`src/rtl/uart_prog_loader_if.sv`:
```
// Write and status bus from the UART program loader towards the program/data memories and CPU top.
interface uart_prog_loader_if #(
    parameter int ADDR_W = 14
);
    logic            wen_o;
    logic [ADDR_W:0] adr_o;
    logic [31:0]     dat_o;
    logic            busy_o;
    logic            done_o;
    logic [1:0]      err_o;

    modport master (output wen_o, adr_o, dat_o, busy_o, done_o, err_o);
    modport slave  (input  wen_o, adr_o, dat_o, busy_o, done_o, err_o);
endinterface

```
`src/rtl/uart_prog_loader.sv`:
```
// UART program loader: receives CMD/LEN/DATA/CSUM frames and issues 32-bit word writes
// to instruction (adr MSB 0) or data (adr MSB 1) memory, with sticky error reporting.
module uart_prog_loader #(
    parameter int CLK_HZ = 10_000_000,
    parameter int BAUD   = 128_000,
    parameter int ADDR_W = 14
) (
    input  logic               clock,
    input  logic               rst,
    input  logic               enable,
    input  logic               rx,
    uart_prog_loader_if.master bus
);
    localparam int DIV_RAW = CLK_HZ / BAUD;
    localparam int DIV     = (DIV_RAW < 4) ? 4 : DIV_RAW;
    localparam int CNT_W   = $clog2(DIV);
    localparam logic [CNT_W-1:0] BIT_LAST  = CNT_W'(DIV - 1);
    localparam logic [CNT_W-1:0] HALF_LAST = CNT_W'(DIV / 2 - 1);
    localparam logic [31:0]      LEN_MAX   = 32'd1 << ADDR_W;

    localparam logic [7:0] CMD_IMEM = 8'hA5;
    localparam logic [7:0] CMD_DMEM = 8'h5A;
    localparam logic [7:0] CMD_END  = 8'hFF;
    localparam logic [1:0] ERR_FRAME = 2'd1;
    localparam logic [1:0] ERR_CSUM  = 2'd2;
    localparam logic [1:0] ERR_CMD   = 2'd3;

    typedef enum logic [1:0] {RX_IDLE, RX_START, RX_DATA, RX_STOP} rx_state_e;
    typedef enum logic [2:0] {S_IDLE, S_CMD, S_LEN0, S_LEN1, S_DATA, S_CSUM, S_DONE, S_ERR} state_e;

    rx_state_e        rx_state_q;
    logic             rx_meta_q, rx_sync_q, rx_prev_q;
    logic [CNT_W-1:0] rx_cnt_q;
    logic [2:0]       rx_bit_q;
    logic [7:0]       rx_byte_q;
    logic             byte_stb_q, frame_err_q;

    // NOTE: clocked state uses non-blocking assignments so every flop samples pre-edge values.
    always_ff @(posedge clock) begin
        if (rst) begin
            rx_meta_q   <= 1'b1;
            rx_sync_q   <= 1'b1;
            rx_prev_q   <= 1'b1;
            rx_state_q  <= RX_IDLE;
            rx_cnt_q    <= '0;
            rx_bit_q    <= '0;
            rx_byte_q   <= '0;
            byte_stb_q  <= 1'b0;
            frame_err_q <= 1'b0;
        end else begin
            rx_meta_q   <= rx;
            rx_sync_q   <= rx_meta_q;
            rx_prev_q   <= rx_sync_q;
            byte_stb_q  <= 1'b0;
            frame_err_q <= 1'b0;
            rx_cnt_q    <= rx_cnt_q + 1'b1;
            case (rx_state_q)
                RX_IDLE: begin
                    rx_cnt_q <= '0;
                    if (rx_prev_q && !rx_sync_q) rx_state_q <= RX_START;
                end
                RX_START: if (rx_cnt_q == HALF_LAST) begin
                    // Line back high at mid-start means a glitch: drop it.
                    rx_cnt_q   <= '0;
                    rx_bit_q   <= '0;
                    rx_state_q <= rx_sync_q ? RX_IDLE : RX_DATA;
                end
                RX_DATA: if (rx_cnt_q == BIT_LAST) begin
                    rx_cnt_q  <= '0;
                    rx_byte_q <= {rx_sync_q, rx_byte_q[7:1]};
                    rx_bit_q  <= rx_bit_q + 1'b1;
                    if (rx_bit_q == 3'd7) rx_state_q <= RX_STOP;
                end
                RX_STOP: if (rx_cnt_q == BIT_LAST) begin
                    rx_cnt_q    <= '0;
                    byte_stb_q  <= rx_sync_q;
                    frame_err_q <= !rx_sync_q;
                    rx_state_q  <= RX_IDLE;
                end
                default: rx_state_q <= RX_IDLE;
            endcase
        end
    end

    state_e          state_q, state_d;
    logic [1:0]      err_q, err_d;
    logic            sel_q;
    logic [7:0]      len_lo_q;
    logic [15:0]     words_left_q;
    logic [ADDR_W-1:0] idx_q;
    logic [1:0]      byte_cnt_q;
    logic [23:0]     word_q;
    logic [7:0]      csum_q;
    logic            wen_q;
    logic [ADDR_W:0] adr_q;
    logic [31:0]     dat_q;
    logic [15:0]     len_full;
    logic            in_frame;

    assign len_full = {rx_byte_q, len_lo_q};
    assign in_frame = state_q inside {S_CMD, S_LEN0, S_LEN1, S_DATA, S_CSUM};

    always_ff @(posedge clock) begin
        if (rst) begin
            state_q <= S_IDLE;
            err_q   <= '0;
        end else begin
            state_q <= state_d;
            err_q   <= err_d;
        end
    end

    // NOTE: defaults first so no path through the block leaves a signal unassigned (no latch).
    always_comb begin
        state_d = state_q;
        err_d   = err_q;
        case (state_q)
            S_IDLE: if (enable) state_d = S_CMD;
            S_CMD: if (byte_stb_q) begin
                if (rx_byte_q == CMD_IMEM || rx_byte_q == CMD_DMEM) begin
                    state_d = S_LEN0;
                end else if (rx_byte_q == CMD_END) begin
                    state_d = S_DONE;
                end else begin
                    state_d = S_ERR;
                    err_d   = ERR_CMD;
                end
            end
            S_LEN0: if (byte_stb_q) state_d = S_LEN1;
            S_LEN1: if (byte_stb_q) begin
                if (len_full == 16'd0) begin
                    state_d = S_CSUM;
                end else if ({16'd0, len_full} > LEN_MAX) begin
                    state_d = S_ERR;
                    err_d   = ERR_CMD;
                end else begin
                    state_d = S_DATA;
                end
            end
            S_DATA: if (byte_stb_q && byte_cnt_q == 2'd3 && words_left_q == 16'd1) state_d = S_CSUM;
            S_CSUM: if (byte_stb_q) begin
                if (rx_byte_q == csum_q) begin
                    state_d = S_CMD;
                end else begin
                    state_d = S_ERR;
                    err_d   = ERR_CSUM;
                end
            end
            default: ;
        endcase
        // Abort wins over a framing error; neither applies once DONE/ERR is reached.
        if (in_frame) begin
            if (frame_err_q) begin
                state_d = S_ERR;
                err_d   = ERR_FRAME;
            end
            if (!enable) begin
                state_d = S_IDLE;
                err_d   = err_q;
            end
        end
    end

    always_ff @(posedge clock) begin
        if (rst) begin
            sel_q        <= 1'b0;
            len_lo_q     <= '0;
            words_left_q <= '0;
            idx_q        <= '0;
            byte_cnt_q   <= '0;
            word_q       <= '0;
            csum_q       <= '0;
            wen_q        <= 1'b0;
            adr_q        <= '0;
            dat_q        <= '0;
        end else begin
            wen_q <= 1'b0;
            if (state_d == S_IDLE) begin
                byte_cnt_q <= '0;
                word_q     <= '0;
            end else if (byte_stb_q) begin
                case (state_q)
                    S_CMD: begin
                        sel_q      <= (rx_byte_q == CMD_DMEM);
                        idx_q      <= '0;
                        csum_q     <= '0;
                        byte_cnt_q <= '0;
                    end
                    S_LEN0: len_lo_q <= rx_byte_q;
                    S_LEN1: words_left_q <= len_full;
                    S_DATA: begin
                        csum_q     <= csum_q ^ rx_byte_q;
                        byte_cnt_q <= byte_cnt_q + 1'b1;
                        word_q     <= {rx_byte_q, word_q[23:8]};
                        if (byte_cnt_q == 2'd3) begin
                            wen_q        <= 1'b1;
                            adr_q        <= {sel_q, idx_q};
                            dat_q        <= {rx_byte_q, word_q};
                            idx_q        <= idx_q + 1'b1;
                            words_left_q <= words_left_q - 1'b1;
                        end
                    end
                    default: ;
                endcase
            end
        end
    end

    always_comb begin
        bus.wen_o  = wen_q;
        bus.adr_o  = adr_q;
        bus.dat_o  = dat_q;
        bus.busy_o = state_q inside {S_LEN0, S_LEN1, S_DATA, S_CSUM};
        bus.done_o = (state_q == S_DONE);
        bus.err_o  = err_q;
    end
endmodule

```
`src/flat_wrapper.sv`:
```
// flat-port wrapper written by rule: the top's interface ports become plain ports
module uart_prog_loader_flat 
#(
    parameter int CLK_HZ = 10_000_000,
    parameter int BAUD   = 128_000,
    parameter int ADDR_W = 14
)
  (clock, rst, enable, rx, bus_wen_o, bus_adr_o, bus_dat_o, bus_busy_o, bus_done_o, bus_err_o);
  uart_prog_loader_if #(.ADDR_W(ADDR_W)) bus_i ();
  input  logic clock;
  input  logic rst;
  input  logic enable;
  input  logic rx;
  output wire logic [$bits(bus_i.wen_o)-1:0] bus_wen_o;
  output wire logic [$bits(bus_i.adr_o)-1:0] bus_adr_o;
  output wire logic [$bits(bus_i.dat_o)-1:0] bus_dat_o;
  output wire logic [$bits(bus_i.busy_o)-1:0] bus_busy_o;
  output wire logic [$bits(bus_i.done_o)-1:0] bus_done_o;
  output wire logic [$bits(bus_i.err_o)-1:0] bus_err_o;
  assign bus_wen_o = bus_i.wen_o;
  assign bus_adr_o = bus_i.adr_o;
  assign bus_dat_o = bus_i.dat_o;
  assign bus_busy_o = bus_i.busy_o;
  assign bus_done_o = bus_i.done_o;
  assign bus_err_o = bus_i.err_o;
  uart_prog_loader #(.CLK_HZ(CLK_HZ), .BAUD(BAUD), .ADDR_W(ADDR_W)) u_core (.clock(clock), .rst(rst), .enable(enable), .rx(rx), .bus(bus_i));
endmodule
```
`config.mk`:
```
export PLATFORM = asap7
export DESIGN_NAME = uart_prog_loader_flat
export DESIGN_NICKNAME = d
export VERILOG_FILES = /design/src/rtl/uart_prog_loader_if.sv /design/src/rtl/uart_prog_loader.sv /design/src/flat_wrapper.sv
export SDC_FILE = /design/constraint.sdc
export NUM_CORES = 1
export LEC_CHECK = 0
export BUFFER_PORTS_ARGS = -buffer_cell BUFx2_ASAP7_75t_R
export CORE_MARGIN = 0.75
export CORE_UTILIZATION = 50
export CORNER = BC
export CTS_CLUSTER_DIAMETER = 40
export DETAILED_ROUTE_END_ITERATION = 10
export PLACE_DENSITY = 0.77
export SYNTH_ARGS = -nofsm -noshare
export SYNTH_HDL_FRONTEND = slang
export SYNTH_SLANG_ARGS = --single-unit
export TNS_END_PERCENT = 5
```
`constraint.sdc`:
```
# times in ps, capacitances in fF
create_clock -name clock -period 290 [get_ports clock]
set_clock_uncertainty 5 [all_clocks]
set_input_delay 29 -clock clock [delete_from_list [all_inputs] [get_ports clock]]
set_output_delay 29 -clock clock [all_outputs]
set_load 10 [all_outputs]
```
* After elaboration in Yosys (flattened, before gate mapping)
Cells that the tools add are included.
Word-level totals: flip-flop bits (word level) 151, input port bits 4, output and inout port bits 52, logic and storage cells 134
Cells by class: add/sub/neg operators 5, $lt $le $gt $ge 1, eq/ne operators 25, mux-type cells 47, bitwise gates (word level) 6, reduce and logical (&&, ||, !) cells 29
Operator list (number):
- 3-bit 2-to-1 mux | 14
- 2-bit 2-to-1 mux | 18
- 16-bit one-hot mux with 2 select lines | 1
- 14-bit one-hot mux with 2 select lines | 1
- 7-bit one-hot mux with 3 select lines | 1
- 3-bit one-hot mux with 6 select lines | 1
- 16-bit by 1-bit equality test with 1-bit output (second input constant) | 1
- 8-bit equality test (second input constant) | 2
- 16-bit by 15-bit greater-than comparator with 1-bit output (second input constant) | 1
- 16-bit zero test | 1
- 16-bit 2-to-1 mux | 1
- 8-bit one-hot mux with 2 select lines | 1
- 16-bit by 1-bit subtractor with 16-bit output (second input constant) | 1
- 14-bit by 1-bit adder with 14-bit output (second input constant) | 1
- 14-bit 2-to-1 mux | 1
- 7-bit 2-to-1 mux | 2
- 3-bit equality test (second input constant) | 4
- 2-bit by 1-bit inequality test with 1-bit output (second input constant) | 6
- 3-bit AND reduction | 4
- 4-bit AND reduction | 3
- 8-bit by 7-bit equality test with 1-bit output (second input constant) | 1
- 8-bit equality test | 1
- 2-bit one-hot mux with 4 select lines | 1
- 8-bit XOR | 1
- 28 further kinds | 44

* Longest topological paths before layout
Gate-level depths: netlist of run 1.
depth in word-level cells 11, depth in mapped cells 11, depth with buffers taken out 7

* Worst setup path before layout of run 1
No wires, ideal clock.
path kind reg2reg, start register u_core.state_q[1], end register u_core.adr_q[10] (netlist: u_core.bus.adr_o[10]), library setup time 14.9 ps, data arrival time 246.6 ps, required time 270.1 ps, path slack 23.4 ps, cell stages (with the launch flop) 10, buffers on the path 4, period minus slack after synthesis 266.6 ps, cells stage by stage DFFHQNx1 -> BUFx3 -> XOR2x2 -> AO21x1 -> AO22x1 -> OR3x1 -> BUFx3 -> BUFx2 -> BUFx3 -> AOI21x1
On the way: word-level cells in the longest chain between the ends 8, elaborated cells on any way between the ends 20, classes of those cells eq/ne: 5; mux: 10; bitwise: 1; reduce/logical: 4
Ends and longest elaborated chain:
- start, declared | RTL line uart_prog_loader.sv:85 | state_e state_q, state_d;
- start signal, assigned | RTL line uart_prog_loader.sv:108 | state_q <= state_d;
- 3-bit equality test (tied with other cells) | RTL line uart_prog_loader.sv:101, uart_prog_loader.sv:117
- 3-bit one-hot mux with 6 select lines | RTL line uart_prog_loader.sv:117 | case (state_q)
- 3-bit 2-to-1 mux | RTL line uart_prog_loader.sv:153 | if (frame_err_q) begin
- 3-bit 2-to-1 mux | RTL line uart_prog_loader.sv:157 | if (!enable) begin
- 3-bit 2-to-1 mux | RTL line uart_prog_loader.sv:152 | if (in_frame) begin
- 3-bit zero test | RTL line uart_prog_loader.sv:178 | if (state_d == S_IDLE) begin
- 1-bit NOT (no line)
- 4-bit AND reduction (no line) *
- end signal, assigned | RTL line uart_prog_loader.sv:197 | adr_q <= {sel_q, idx_q};
- end, declared | RTL line uart_prog_loader.sv:95 | logic [ADDR_W:0] adr_q;
Every way passes the cells marked *; elsewhere a longest branch is shown, timed or not. A chain may end at the register's enable or synchronous reset.

* Worst setup path in the final report of run 1
start register u_core.state_q[1], end register u_core.len_lo_q[4]
On the way: word-level cells in the longest chain between the ends 8, elaborated cells on any way between the ends 20, classes of those cells eq/ne: 5; mux: 10; bitwise: 1; reduce/logical: 4
Ends and longest elaborated chain:
- 3-bit equality test (tied with other cells) | RTL line uart_prog_loader.sv:101, uart_prog_loader.sv:117
- 3-bit one-hot mux with 6 select lines | RTL line uart_prog_loader.sv:117
- 3-bit 2-to-1 mux | RTL line uart_prog_loader.sv:153
- 3-bit 2-to-1 mux | RTL line uart_prog_loader.sv:157
- 3-bit 2-to-1 mux | RTL line uart_prog_loader.sv:152
- 3-bit zero test | RTL line uart_prog_loader.sv:178
- 1-bit NOT (no line)
- 3-bit AND reduction (no line) *
- end signal, assigned | RTL line uart_prog_loader.sv:189 | S_LEN0: len_lo_q <= rx_byte_q;
- end, declared | RTL line uart_prog_loader.sv:88 | logic [7:0] len_lo_q;
Marks and branches as above.

==> results of run 1 <==
## power by group through the flow
stage	clock network (mW)	registers, mW	logic, mW
finish	0.894	0.790	0.0564
global route	0.925	0.789	0.0589
CTS	0.899	0.790	0.0559
detailed placement	0	0.816	0.0550
global placement	0	0.816	0.0548
floorplan	0	0.815	0.0543
## logic make-up (layout without fill, tap and decap cells)
group | count (synthesis) | count (layout) | share of synthesized area, %
XOR/XNOR | 14 | 14 | 2.131
AND/OR/NAND/NOR | 240 | 240 | 20.87
AO/OA/AOI/OAI | 235 | 235 | 26.46
buffers and inverters | 153 | 223 | 8.734
flip-flops | 151 | 151 | 41.80
## cell usage in the layout (no fill, tap or decap), types with 19 or more instances in the layout
cell / Yosys / routed
AND3x1: 41 / 41
NAND2x1: 53 / 53
OA21x2: 19 / 19
OR3x1: 22 / 21
DFFHQNx1: 151 / 150
INVx1: 90 / 90
BUFx3: 12 / 32
AOI21x1: 42 / 42
AND2x2: 51 / 51
NOR2x1: 28 / 28
AO21x1: 67 / 67
AO32x1: 19 / 19
BUFx2: 43 / 59
AOI211x1: 25 / 25
OA211x2: 28 / 28
## layout make-up
cell class | instances | area [um^2] | area share [%]
clock inverters | 11 | 2.916 | 2.444
clock buffers | 21 | 4.913 | 4.117
repair buffers | 98 | 8.121 | 6.805
flip-flops and latches | 151 | 44.05 | 36.91
multi-input cells | 489 | 52.14 | 43.69
inverters | 93 | 4.112 | 3.445
well taps | 106 | 3.091 | 2.590
## worst reg2reg max path, delay by kind of cell (launching register included)
kind | cells | stage delay (ps)
and+or+nand+nor | 2 | 85
DFF | 1 | 54
AOI/OAI and AO/OA | 4 | 99
buffers and inverters | 1 | 26
## routing by layer
metal | part of all wire, % | GRT usage [%] | routed length (um) | vias up
M7 | 0 | 0 | 0 | -
M6 | 0 | 0 | 0 | 0
M5 | 1.8 | 2.274 | 34 | 0
M4 | 8.0 | 2.019 | 148 | 55
M3 | 52 | 18.76 | 956 | 379
M2 | 38 | 20.42 | 706 | 3685
M1 | - | - | - | 2864
## what timing repair did
action | CTS | global route
endpoints found under the setup margin | 0 | 16
resized for setup | 0 | 2
hold endpoints to repair | 1 | 1
setup buffers | 0 | 0
hold buffers | 3 | 1
## registers in the layout (all words and copies together) (netlist names), 3 cells and up
signal	flops
u_core.words_left_q	16
u_core.rx_cnt_q	7
u_core.rx_bit_q	3
u_core.idx_q	14
u_core.bus.adr_o	15
u_core.csum_q	8
u_core.word_q	24
u_core.state_q	3
u_core.rx_byte_q	8
u_core.len_lo_q	8
u_core.bus.dat_o	32
## worst max-delay path by stage
| stage | startpoint | end | slack (ps) | depth (start not counted) |
|---|---|---|---|---|
| after floorplan | u_core.state_q[1]$_SDFF_PP0_ | u_core.bus.adr_o[10]$_SDFFE_PP0P_ | 23 | 9 |
| after global placement | u_core.state_q[1]$_SDFF_PP0_ | u_core.len_lo_q[4]$_SDFFE_PP0P_ | 12 | 7 |
| after detailed placement | u_core.state_q[1]$_SDFF_PP0_ | u_core.len_lo_q[4]$_SDFFE_PP0P_ | 9 | 7 |
| after CTS | u_core.state_q[1]$_SDFF_PP0_ | u_core.len_lo_q[6]$_SDFFE_PP0P_ | 3 | 7 |
| after global routing | u_core.state_q[1]$_SDFF_PP0_ | u_core.word_q[14]$_SDFFE_PP0P_ | 0.6 | 8 |
| final | u_core.state_q[1]$_SDFF_PP0_ | u_core.len_lo_q[4]$_SDFFE_PP0P_ | 6 | 7 |
==> impl_metrics.csv, run 1 <==
group,metric,value,unit
outcome,status,"finished clean",
setup_path,r2r-start,"u_core.state_q[1]$_SDFF_PP0_",
yosys,synth_most_common_cell,"DFFHQNx1",
route,dr.pass1.iters,4,
setup_path,crit_buf_inv,1,
route,drcViolationCount,0,
setup_path,worstSetupPathType,"flop to flop",
cts,insertion_delay,64,ps
global_routing,grt_pass1_wl,3.089,mm
floorplan,io_pins,56,
finish,fillers,998,
finish,final_util,57.62,%
setup_path,r2r_setup_slack,6,ps
route,drt-total-wl,1.846,mm
place,hpwl,1.284,mm
yosys,synthTopCellsByArea,"DFFHQNx1 (42%), AO21x1 (5.6%), AOI21x1 (4.7%), NAND2x1 (4.4%), AND2x2 (4.2%)",
pwr,powerDensity,14590,nW/um^2
setup_path,critPathSlowestCell,"DFFHQNx2",
setup_path,rr_worst_depth,7,
global_routing,grt.overflow.total,0,
sta,rsz0062_at_grt,"no",
yosys,synthTopCellsByCount,"DFFHQNx1 (151), INVx1 (90), AO21x1 (67), NAND2x1 (53), AND2x2 (51)",
pwr,power.internal,1.330,mW
finish,instances_no_fill,969,
setup_path,cp-start-kind,"flop",
place,io_buffers,55,
floorplan,die_w,16.01,um
cts,cts_max_level,4,
sta,finalCritPeriodShare,97.81,%
yosys,ys_seq_elements,151,
setup_path,cpLargestDelayFamily,"compound AO/OA/AOI/OAI gates",
pwr,max-vdd-ir-drop,5000,uV
finish,num_antenna_cells,0,
place,place_ws,8.888,ps
yosys,syn_area,105.3,um^2
setup_path,critPathMaxStageDelay,54,ps
finish,areaGrowthSynthToFinish,13.29,%
route,vias,6983,
pwr,leakagePower,77.13,nW
hold_path,min_to,"u_core.rx_meta_q$_SDFF_PP1_",
setup_path,r2r-end,"u_core.len_lo_q[4]$_SDFFE_PP0P_",
floorplan,initial_utilization,50.87,%
cts,cts_tree,"built",
setup_path,end_kind,"flop",
hold_path,hold_class,"primary input to flop",
yosys,yosysTopAreaCell,"DFFHQNx1",
route,antenna_left,0,
sta,worstMarginPinSlew,133.1,ps
setup_path,worstPathMaxFanout,10,
cts,cts_max_path_buffers,2,
pwr,total_power,1.741,mW
pwr,swShare,23.61,%
setup_path,worstPathArrival,326,ps
yosys,synthCells,793,
floorplan,core,207.1,um^2
sta,worst_slack,6.348,ps
pwr,pwr-share-clk,51.4,%
floorplan,fp.dieH,16.01,um
yosys,yosysWarnings,1,
route,first_iter_violations,237,
yosys,async_flop_share,0,%
cts,clkTransAtPathRegs,14,ps
yosys,synth.avg_cell_area,0.1328,um^2
place,placed_cell_area,111.2,um^2
place,dp.cells,933,
finish,final_area,119.3,um^2
yosys,synth_nets,797,
sta,tns,0,ps
floorplan,fp.dieArea,256.4,um^2
sta,setup_viol,0,
setup_path,critPathRequiredTime,332,ps
cts,numCtsBuffers,17,
global_routing,grt_use_total,8.983,%
pwr,pwr-share-comb,3.2,%
hold_path,min_path_cells,5,
sta,period_minus_slack,283.7,ps
finish,drive_gt1_share,29.78,%
setup_path,crit_chain,"BUFx3 -> OR4x1 -> AO221x1 -> OA21x2 -> OA211x2 -> OR5x2 -> AOI221x1",
route,avgRoutedWirePerCell,1.905,um
sta,timing.fmax,3525,MHz
sta,slew_violations,0,
cts,cts-root-buf,"BUFx4",
place,gp_congestion,0.5641,
yosys,synthFlopType,"DFFHQNx1",
pwr,seq_power_share,45.4,%
global_routing,grt_max_degree,68,
sta,relSlewSlack,58.39,%
hold_path,holdCritStartpoint,"rx",
yosys,synthDistinctLibCells,36,
global_routing,grt_pass1_vias,6573,
sta,finalHoldViolCount,0,
route,vias_per_cell,7.206,
yosys,yosys.area.top_type_share,41.80,%
run,maxCapViolCount,0,
cts,clock-sinks,151,
sta,fin_hold_ws,9.813,ps
finish,nNetsFinal,854,
floorplan,placementRows,53,
yosys,yosysSeqAreaShare,41.80,%
pwr,p_sw,411.0,uW
(Power assumes the default switching activity.)
==> run 2: changes to the inputs <==
--- a/config.mk
+++ b/config.mk
@@ -6,12 +6,12 @@
 export NUM_CORES = 1
 export LEC_CHECK = 0
 export BUFFER_PORTS_ARGS = -buffer_cell BUFx2_ASAP7_75t_R
-export CORE_MARGIN = 0.75
 export CORE_UTILIZATION = 50
 export CORNER = BC
 export CTS_CLUSTER_DIAMETER = 40
 export DETAILED_ROUTE_END_ITERATION = 10
 export PLACE_DENSITY = 0.77
+export SKIP_CTS_REPAIR_TIMING = 1
 export SYNTH_ARGS = -nofsm -noshare
 export SYNTH_HDL_FRONTEND = slang
 export SYNTH_SLANG_ARGS = --single-unit
==> constraint.sdc (replaced) <==
# times in ps, capacitances in fF
create_clock -name clock -period 330 [get_ports clock]
set_clock_uncertainty 5 [all_clocks]
set_input_delay 33 -clock clock [delete_from_list [all_inputs] [get_ports clock]]
set_output_delay 33 -clock clock [all_outputs]
set_load 10 [all_outputs]
==> impl_metrics.csv, run 2 (synthesis gave the netlist of run 1 again) <==
group,metric,value,unit
route,routed-wl-m3,895,um
setup_path,critPathRequiredTime,372,ps
global_routing,grt_pass1_vias,6457,
finish,largest_reg_flops,32,
route,avgRoutedWirePerCell,1.924,um
setup_path,cp-startpoint,"u_core.state_q[2]$_SDFF_PP0_",
route,vias_per_cell,7.341,
sta,timing.fmax,3370,MHz
finish,final_area,115.5,um^2
route,drt-total-wl,1.818,mm
pwr,pwr-share-comb,3.2,%
route,dr.pass1.iters,4,
sta,tns,0,ps
floorplan,initial_utilization,50.87,%
sta,slew_violations,0,
outcome,status,"finished clean",
sta,worstMarginPinSlew,132.0,ps
run,maxCapViolCount,0,
pwr,pwr-share-clk,48.3,%
cts,cts_max_path_buffers,2,
pwr,swShare,25.23,%
setup_path,crit_buf_inv,1,
pwr,p_sw,361.4,uW
sta,relSlewSlack,58.76,%
finish,areaGrowthSynthToFinish,9.674,%
setup_path,worstPathMaxFanout,9,
setup_path,crit_chain,"INVx2 -> OR4x1 -> AO221x1 -> OA21x2 -> OA211x2 -> OR5x1 -> AOI221x1",
floorplan,io_pins,56,
pwr,power.internal,1.071,mW
finish,final_util,55.79,%
cts,cts_max_level,4,
route,route.m4.wl,154,um
cts,numCtsBuffers,17,
cts,insertion_delay,63,ps
pwr,seq_power_share,48.5,%
hold_path,holdCritStartpoint,"rx",
setup_path,cpLargestDelayFamily,"compound AO/OA/AOI/OAI gates",
finish,nNetsFinal,830,
global_routing,grt.overflow.total,0,
global_routing,grt_use_total,8.419,%
cts,clock-sinks,151,
sta,rsz0062_at_grt,"no",
route,vias,6937,
setup_path,critPathSlowestCell,"DFFHQNx1",
global_routing,grt_pass1_wl,3.004,mm
setup_path,r2r-start,"u_core.state_q[2]$_SDFF_PP0_",
setup_path,end_kind,"flop",
floorplan,placementRows,53,
pwr,max-vdd-ir-drop,4193,uV
pwr,powerDensity,12400,nW/um^2
setup_path,worstSetupPathType,"flop to flop",
sta,worst_slack,33.26,ps
sta,setup_viol,0,
sta,finalCritPeriodShare,89.92,%
place,placed_cell_area,109.0,um^2
route,antenna_left,0,
finish,final_cell_mix,"DFFHQNx1 (151), INVx1 (90), AO21x1 (67)",
sta,period_minus_slack,296.7,ps
place,gp_congestion,0.5752,
setup_path,worstPathArrival,339,ps
cts,clkTransAtPathRegs,13,ps
finish,num_antenna_cells,0,
place,hpwl,1.279,mm
global_routing,grt_max_degree,58,
floorplan,core,207.1,um^2
setup_path,critPathMaxStageDelay,59,ps
place,place_ws,45.05,ps
cts,cts-root-buf,"BUFx4",
hold_path,hold_class,"primary input to flop",
route,first_iter_violations,293,
cts,cts_tree,"built",
finish,final_common_cell,"DFFHQNx1",
route,m2_length,716,um
finish,drive_gt1_share,27.53,%
floorplan,fp.dieArea,272.7,um^2
setup_path,cp-start-kind,"flop",
floorplan,fp.dieH,16.51,um
route,drcViolationCount,0,
route,top_layer,"M5",
sta,finalHoldViolCount,0,
sta,fin_hold_ws,3.369,ps
pwr,leakagePower,72.69,nW
place,io_buffers,55,
floorplan,die_w,16.51,um
run 2: layout make-up:
class                   instances  area, um^2
repair buffers                 74       5.817
well taps                     106       3.091
flip-flops and latches        151       44.03
clock inverters                14       2.552
inverters                      93       4.112
clock buffers                  18       3.805
fillers                      1025       91.56
multi-input cells             489       52.12
run 2: layer usage:
layer  GRT usage, %  up-vias
M2            19.57     3696
M7                0        -
M6                0        0
M4            2.067       64
M5            2.370        0
M3            16.97      361
M1                -     2816
run 2: per-stage QoR:
stage | power [mW] | cells
3_3_place_gp | 0.7630 | 911
6_report | 1.432 | 945
5_1_grt | 1.460 | 945
4_1_cts | 1.437 | 943
3_5_place_dp | 0.7630 | 911
2_1_floorplan | 0.7637 | 793
run 2: worst reg2reg max path: stages, from the launching register on:
cell and delay (ps):
DFFHQNx1 59, INVx2 22, OR4x1 37, AO221x1 34, OA21x2 19, OA211x2 30
OR5x1 56, AOI221x1 19
run 2: final timing paths:
kind / endpoint / slack (ps) / cells after the start
worst max-delay path: u_core.len_lo_q[6]$_SDFFE_PP0P_ / 33 / 7
worst min-delay path: u_core.rx_meta_q$_SDFF_PP1_ / 3 / 4
worst max register to register: u_core.len_lo_q[6]$_SDFFE_PP0P_ / 33 / 7
worst min register to register: u_core.rx_sync_q$_SDFF_PP1_ / 24 / 1
run 2: power by group through the flow:
stage,Combinational [mW],Clock (mW),Sequential (mW)
after floorplan,0.0477,0,0.716
after global placement,0.0454,0,0.718
after detailed placement,0.0455,0,0.718
after CTS,0.0455,0.696,0.695
after global routing,0.0481,0.718,0.694
final,0.0459,0.692,0.695
==> run 3: changes to the inputs <==
--- a/config.mk
+++ b/config.mk
@@ -5,6 +5,7 @@
 export SDC_FILE = /design/constraint.sdc
 export NUM_CORES = 1
 export LEC_CHECK = 0
+export ABC_AREA = 1
 export BUFFER_PORTS_ARGS = -buffer_cell BUFx2_ASAP7_75t_R
 export CORE_UTILIZATION = 50
 export CORNER = BC
==> impl_metrics.csv, run 3 <==
group,metric,value,unit
outcome,status,"finished clean",
cts,insertion_delay,63,ps
cts,cts_max_path_buffers,2,
pwr,powerDensity,11140,nW/um^2
yosys,synthDistinctLibCells,38,
yosys,synthCells,1053,
cts,clkTransAtPathRegs,14,ps
floorplan,die_w,17.93,um
sta,tns,0,ps
pwr,leakagePower,90.21,nW
finish,areaGrowthSynthToFinish,10.23,%
floorplan,core,248.6,um^2
finish,multiInputGateArea,70.33,um^2
global_routing,grt_pass1_wl,3.486,mm
yosys,synthTopCellsByCount,"NOR2x1 (225), INVx1 (158), DFFHQNx1 (151), OAI21x1 (99), NAND2x1 (92)",
sta,fin_hold_ws,3.924,ps
yosys,async_flop_share,0,%
route,antenna_left,0,
finish,final_cell_mix,"NOR2x1 (225), INVx1 (157), DFFHQNx1 (151)",
yosys,synth.avg_cell_area,0.1204,um^2
floorplan,placementRows,58,
cts,clock-sinks,151,
setup_path,cp-start-kind,"flop",
setup_path,worstPathArrival,358,ps
sta,worstMarginPinSlew,137.2,ps
hold_path,hold_class,"primary input to flop",
yosys,synthFlopType,"DFFHQNx1",
place,hpwl,1.555,mm
pwr,max-vdd-ir-drop,5171,uV
place,gp_congestion,0.5545,
finish,final_common_cell,"NOR2x1",
yosys,syn_area,126.8,um^2
yosys,synth_nets,1057,
global_routing,grt_use_total,8.170,%
finish,nNetsFinal,1116,
finish,regArea,44.03,um^2
floorplan,io_pins,56,
run,maxCapViolCount,0,
route,drt-total-wl,2.078,mm
cts,cts_max_level,4,
yosys,synthTopCellsByArea,"DFFHQNx1 (35%), NOR2x1 (16%), OAI21x1 (9.1%), NAND2x1 (6.3%), INVx1 (5.4%)",
finish,num_antenna_cells,0,
sta,finalCritPeriodShare,94.06,%
floorplan,fp.dieH,17.93,um
sta,slew_violations,0,
route,drcViolationCount,0,
route,dr.pass1.iters,4,
route,first_iter_violations,117,
finish,drive_gt1_share,22.49,%
place,io_buffers,55,
finish,largest_reg_flops,32,
sta,timing.fmax,3222,MHz
global_routing,grt.overflow.total,0,
global_routing,grt_pass1_vias,7459,
route,vias,7941,
sta,relSlewSlack,57.13,%
setup_path,critPathRequiredTime,377,ps
yosys,ys_seq_elements,151,
cts,numCtsBuffers,17,
global_routing,grt_max_degree,50,
finish,fillers,1293,
route,avgRoutedWirePerCell,1.674,um
sta,rsz0062_at_grt,"no",
floorplan,initial_utilization,51.01,%
yosys,synth_most_common_cell,"NOR2x1",
route,vias_per_cell,6.399,
cts,cts_tree,"built",
sta,setup_viol,0,
yosys,yosys.area.top_type_share,34.72,%
setup_path,end_kind,"flop",
setup_path,worstPathMaxFanout,9,
sta,period_minus_slack,310.4,ps
cts,cts-root-buf,"BUFx4",
sta,finalHoldViolCount,0,
floorplan,fp.dieArea,321.3,um^2
yosys,yosysTopAreaCell,"DFFHQNx1",
yosys,yosysWarnings,1,
yosys,yosysSeqAreaShare,34.72,%
setup_path,worstSetupPathType,"flop to flop",
## run 3: changes by cell type after synthesis, moves of 26 or more
cell     previous run  this run
NOR2x1             28       225
OAI21x1            14        99
INVx1              90       158
NAND2x1            53        92
NOR2x2              0        26
## run 3: cell families (layout without fill, tap and decap cells)
logic type / Yosys count / in the layout / synth area share, %
flip-flops: 151 / 151 / 34.72
buffers and inverters: 217 / 289 / 9.818
AND/OR/NAND/NOR: 426 / 426 / 32.10
XOR/XNOR: 23 / 23 / 2.920
AO/OA/AOI/OAI: 236 / 236 / 20.44
## run 3: worst paths after layout
kind	end	startpoint	slack, ps	depth (start not counted)
setup / recovery	u_core.bus.dat_o[2]$_SDFFE_PP0P_	u_core.rx_byte_q[7]$_SDFFE_PP0P_	20	14
hold / removal	u_core.bus.err_o[1]$_SDFFE_PP0P_	enable	4	4
setup reg to reg	u_core.bus.dat_o[2]$_SDFFE_PP0P_	u_core.rx_byte_q[7]$_SDFFE_PP0P_	20	14
hold reg to reg	u_core.rx_sync_q$_SDFF_PP1_	u_core.rx_meta_q$_SDFF_PP1_	23	1
## run 3: routing by layer
| layer | vias up | track usage [%] | wire (um) |
|---|---|---|---|
| M1 | 3383 | - | - |
| M2 | 4262 | 19.55 | 876 |
| M3 | 252 | 16.58 | 1039 |
| M4 | 44 | 1.753 | 126 |
| M5 | 0 | 1.800 | 35 |
| M6 | 0 | 0 | 0 |
| M7 | - | 0 | 0 |
## run 3: report_power, final
part	leakage, nW	internal (mW)	switching, mW
registers	24.8	0.702	0.00903
logic	60.3	0.0496	0.0806
clock network	5.14	0.383	0.332
total	90.2	1.13	0.422
## run 3: stage by stage
step	power [mW]	cell area [um^2]	util, %	worst slack [ps]	instances
3_3_place_gp	0.8629	132.6	53.33	27.10	1206
5_1_grt	1.592	139.8	56.23	3.272	1241
3_5_place_dp	0.8640	132.6	53.33	20.68	1206
4_1_cts	1.562	139.6	56.14	21.64	1238
2_1_floorplan	0.8518	126.8	-	44.24	1053
6_report	1.557	139.8	56.23	19.61	1241
## run 3: layout make-up
| type | instances | area share, % |
|---|---|---|
| multi-input cells | 685 | 50.31 |
| clock inverters | 13 | 2.107 |
| repair buffers | 92 | 5.486 |
| well taps | 116 | 2.420 |
| clock buffers | 19 | 2.889 |
| flip-flops and latches | 151 | 31.50 |
| inverters | 165 | 5.288 |
## run 3: worst max-delay path, stage by stage, from the launching register on
cell and delay (ps):
DFFHQNx1 60, INVx4 18, NOR2x2 12, NAND2x1 19
NOR2x2 15, NOR2x2 11, NAND2x1 12, NAND3x1 13
AOI21x1 12, INVx1 12, OAI21x1 20, AOI21x1 32
BUFx3 33, NOR2x1 12, NOR2x1 9
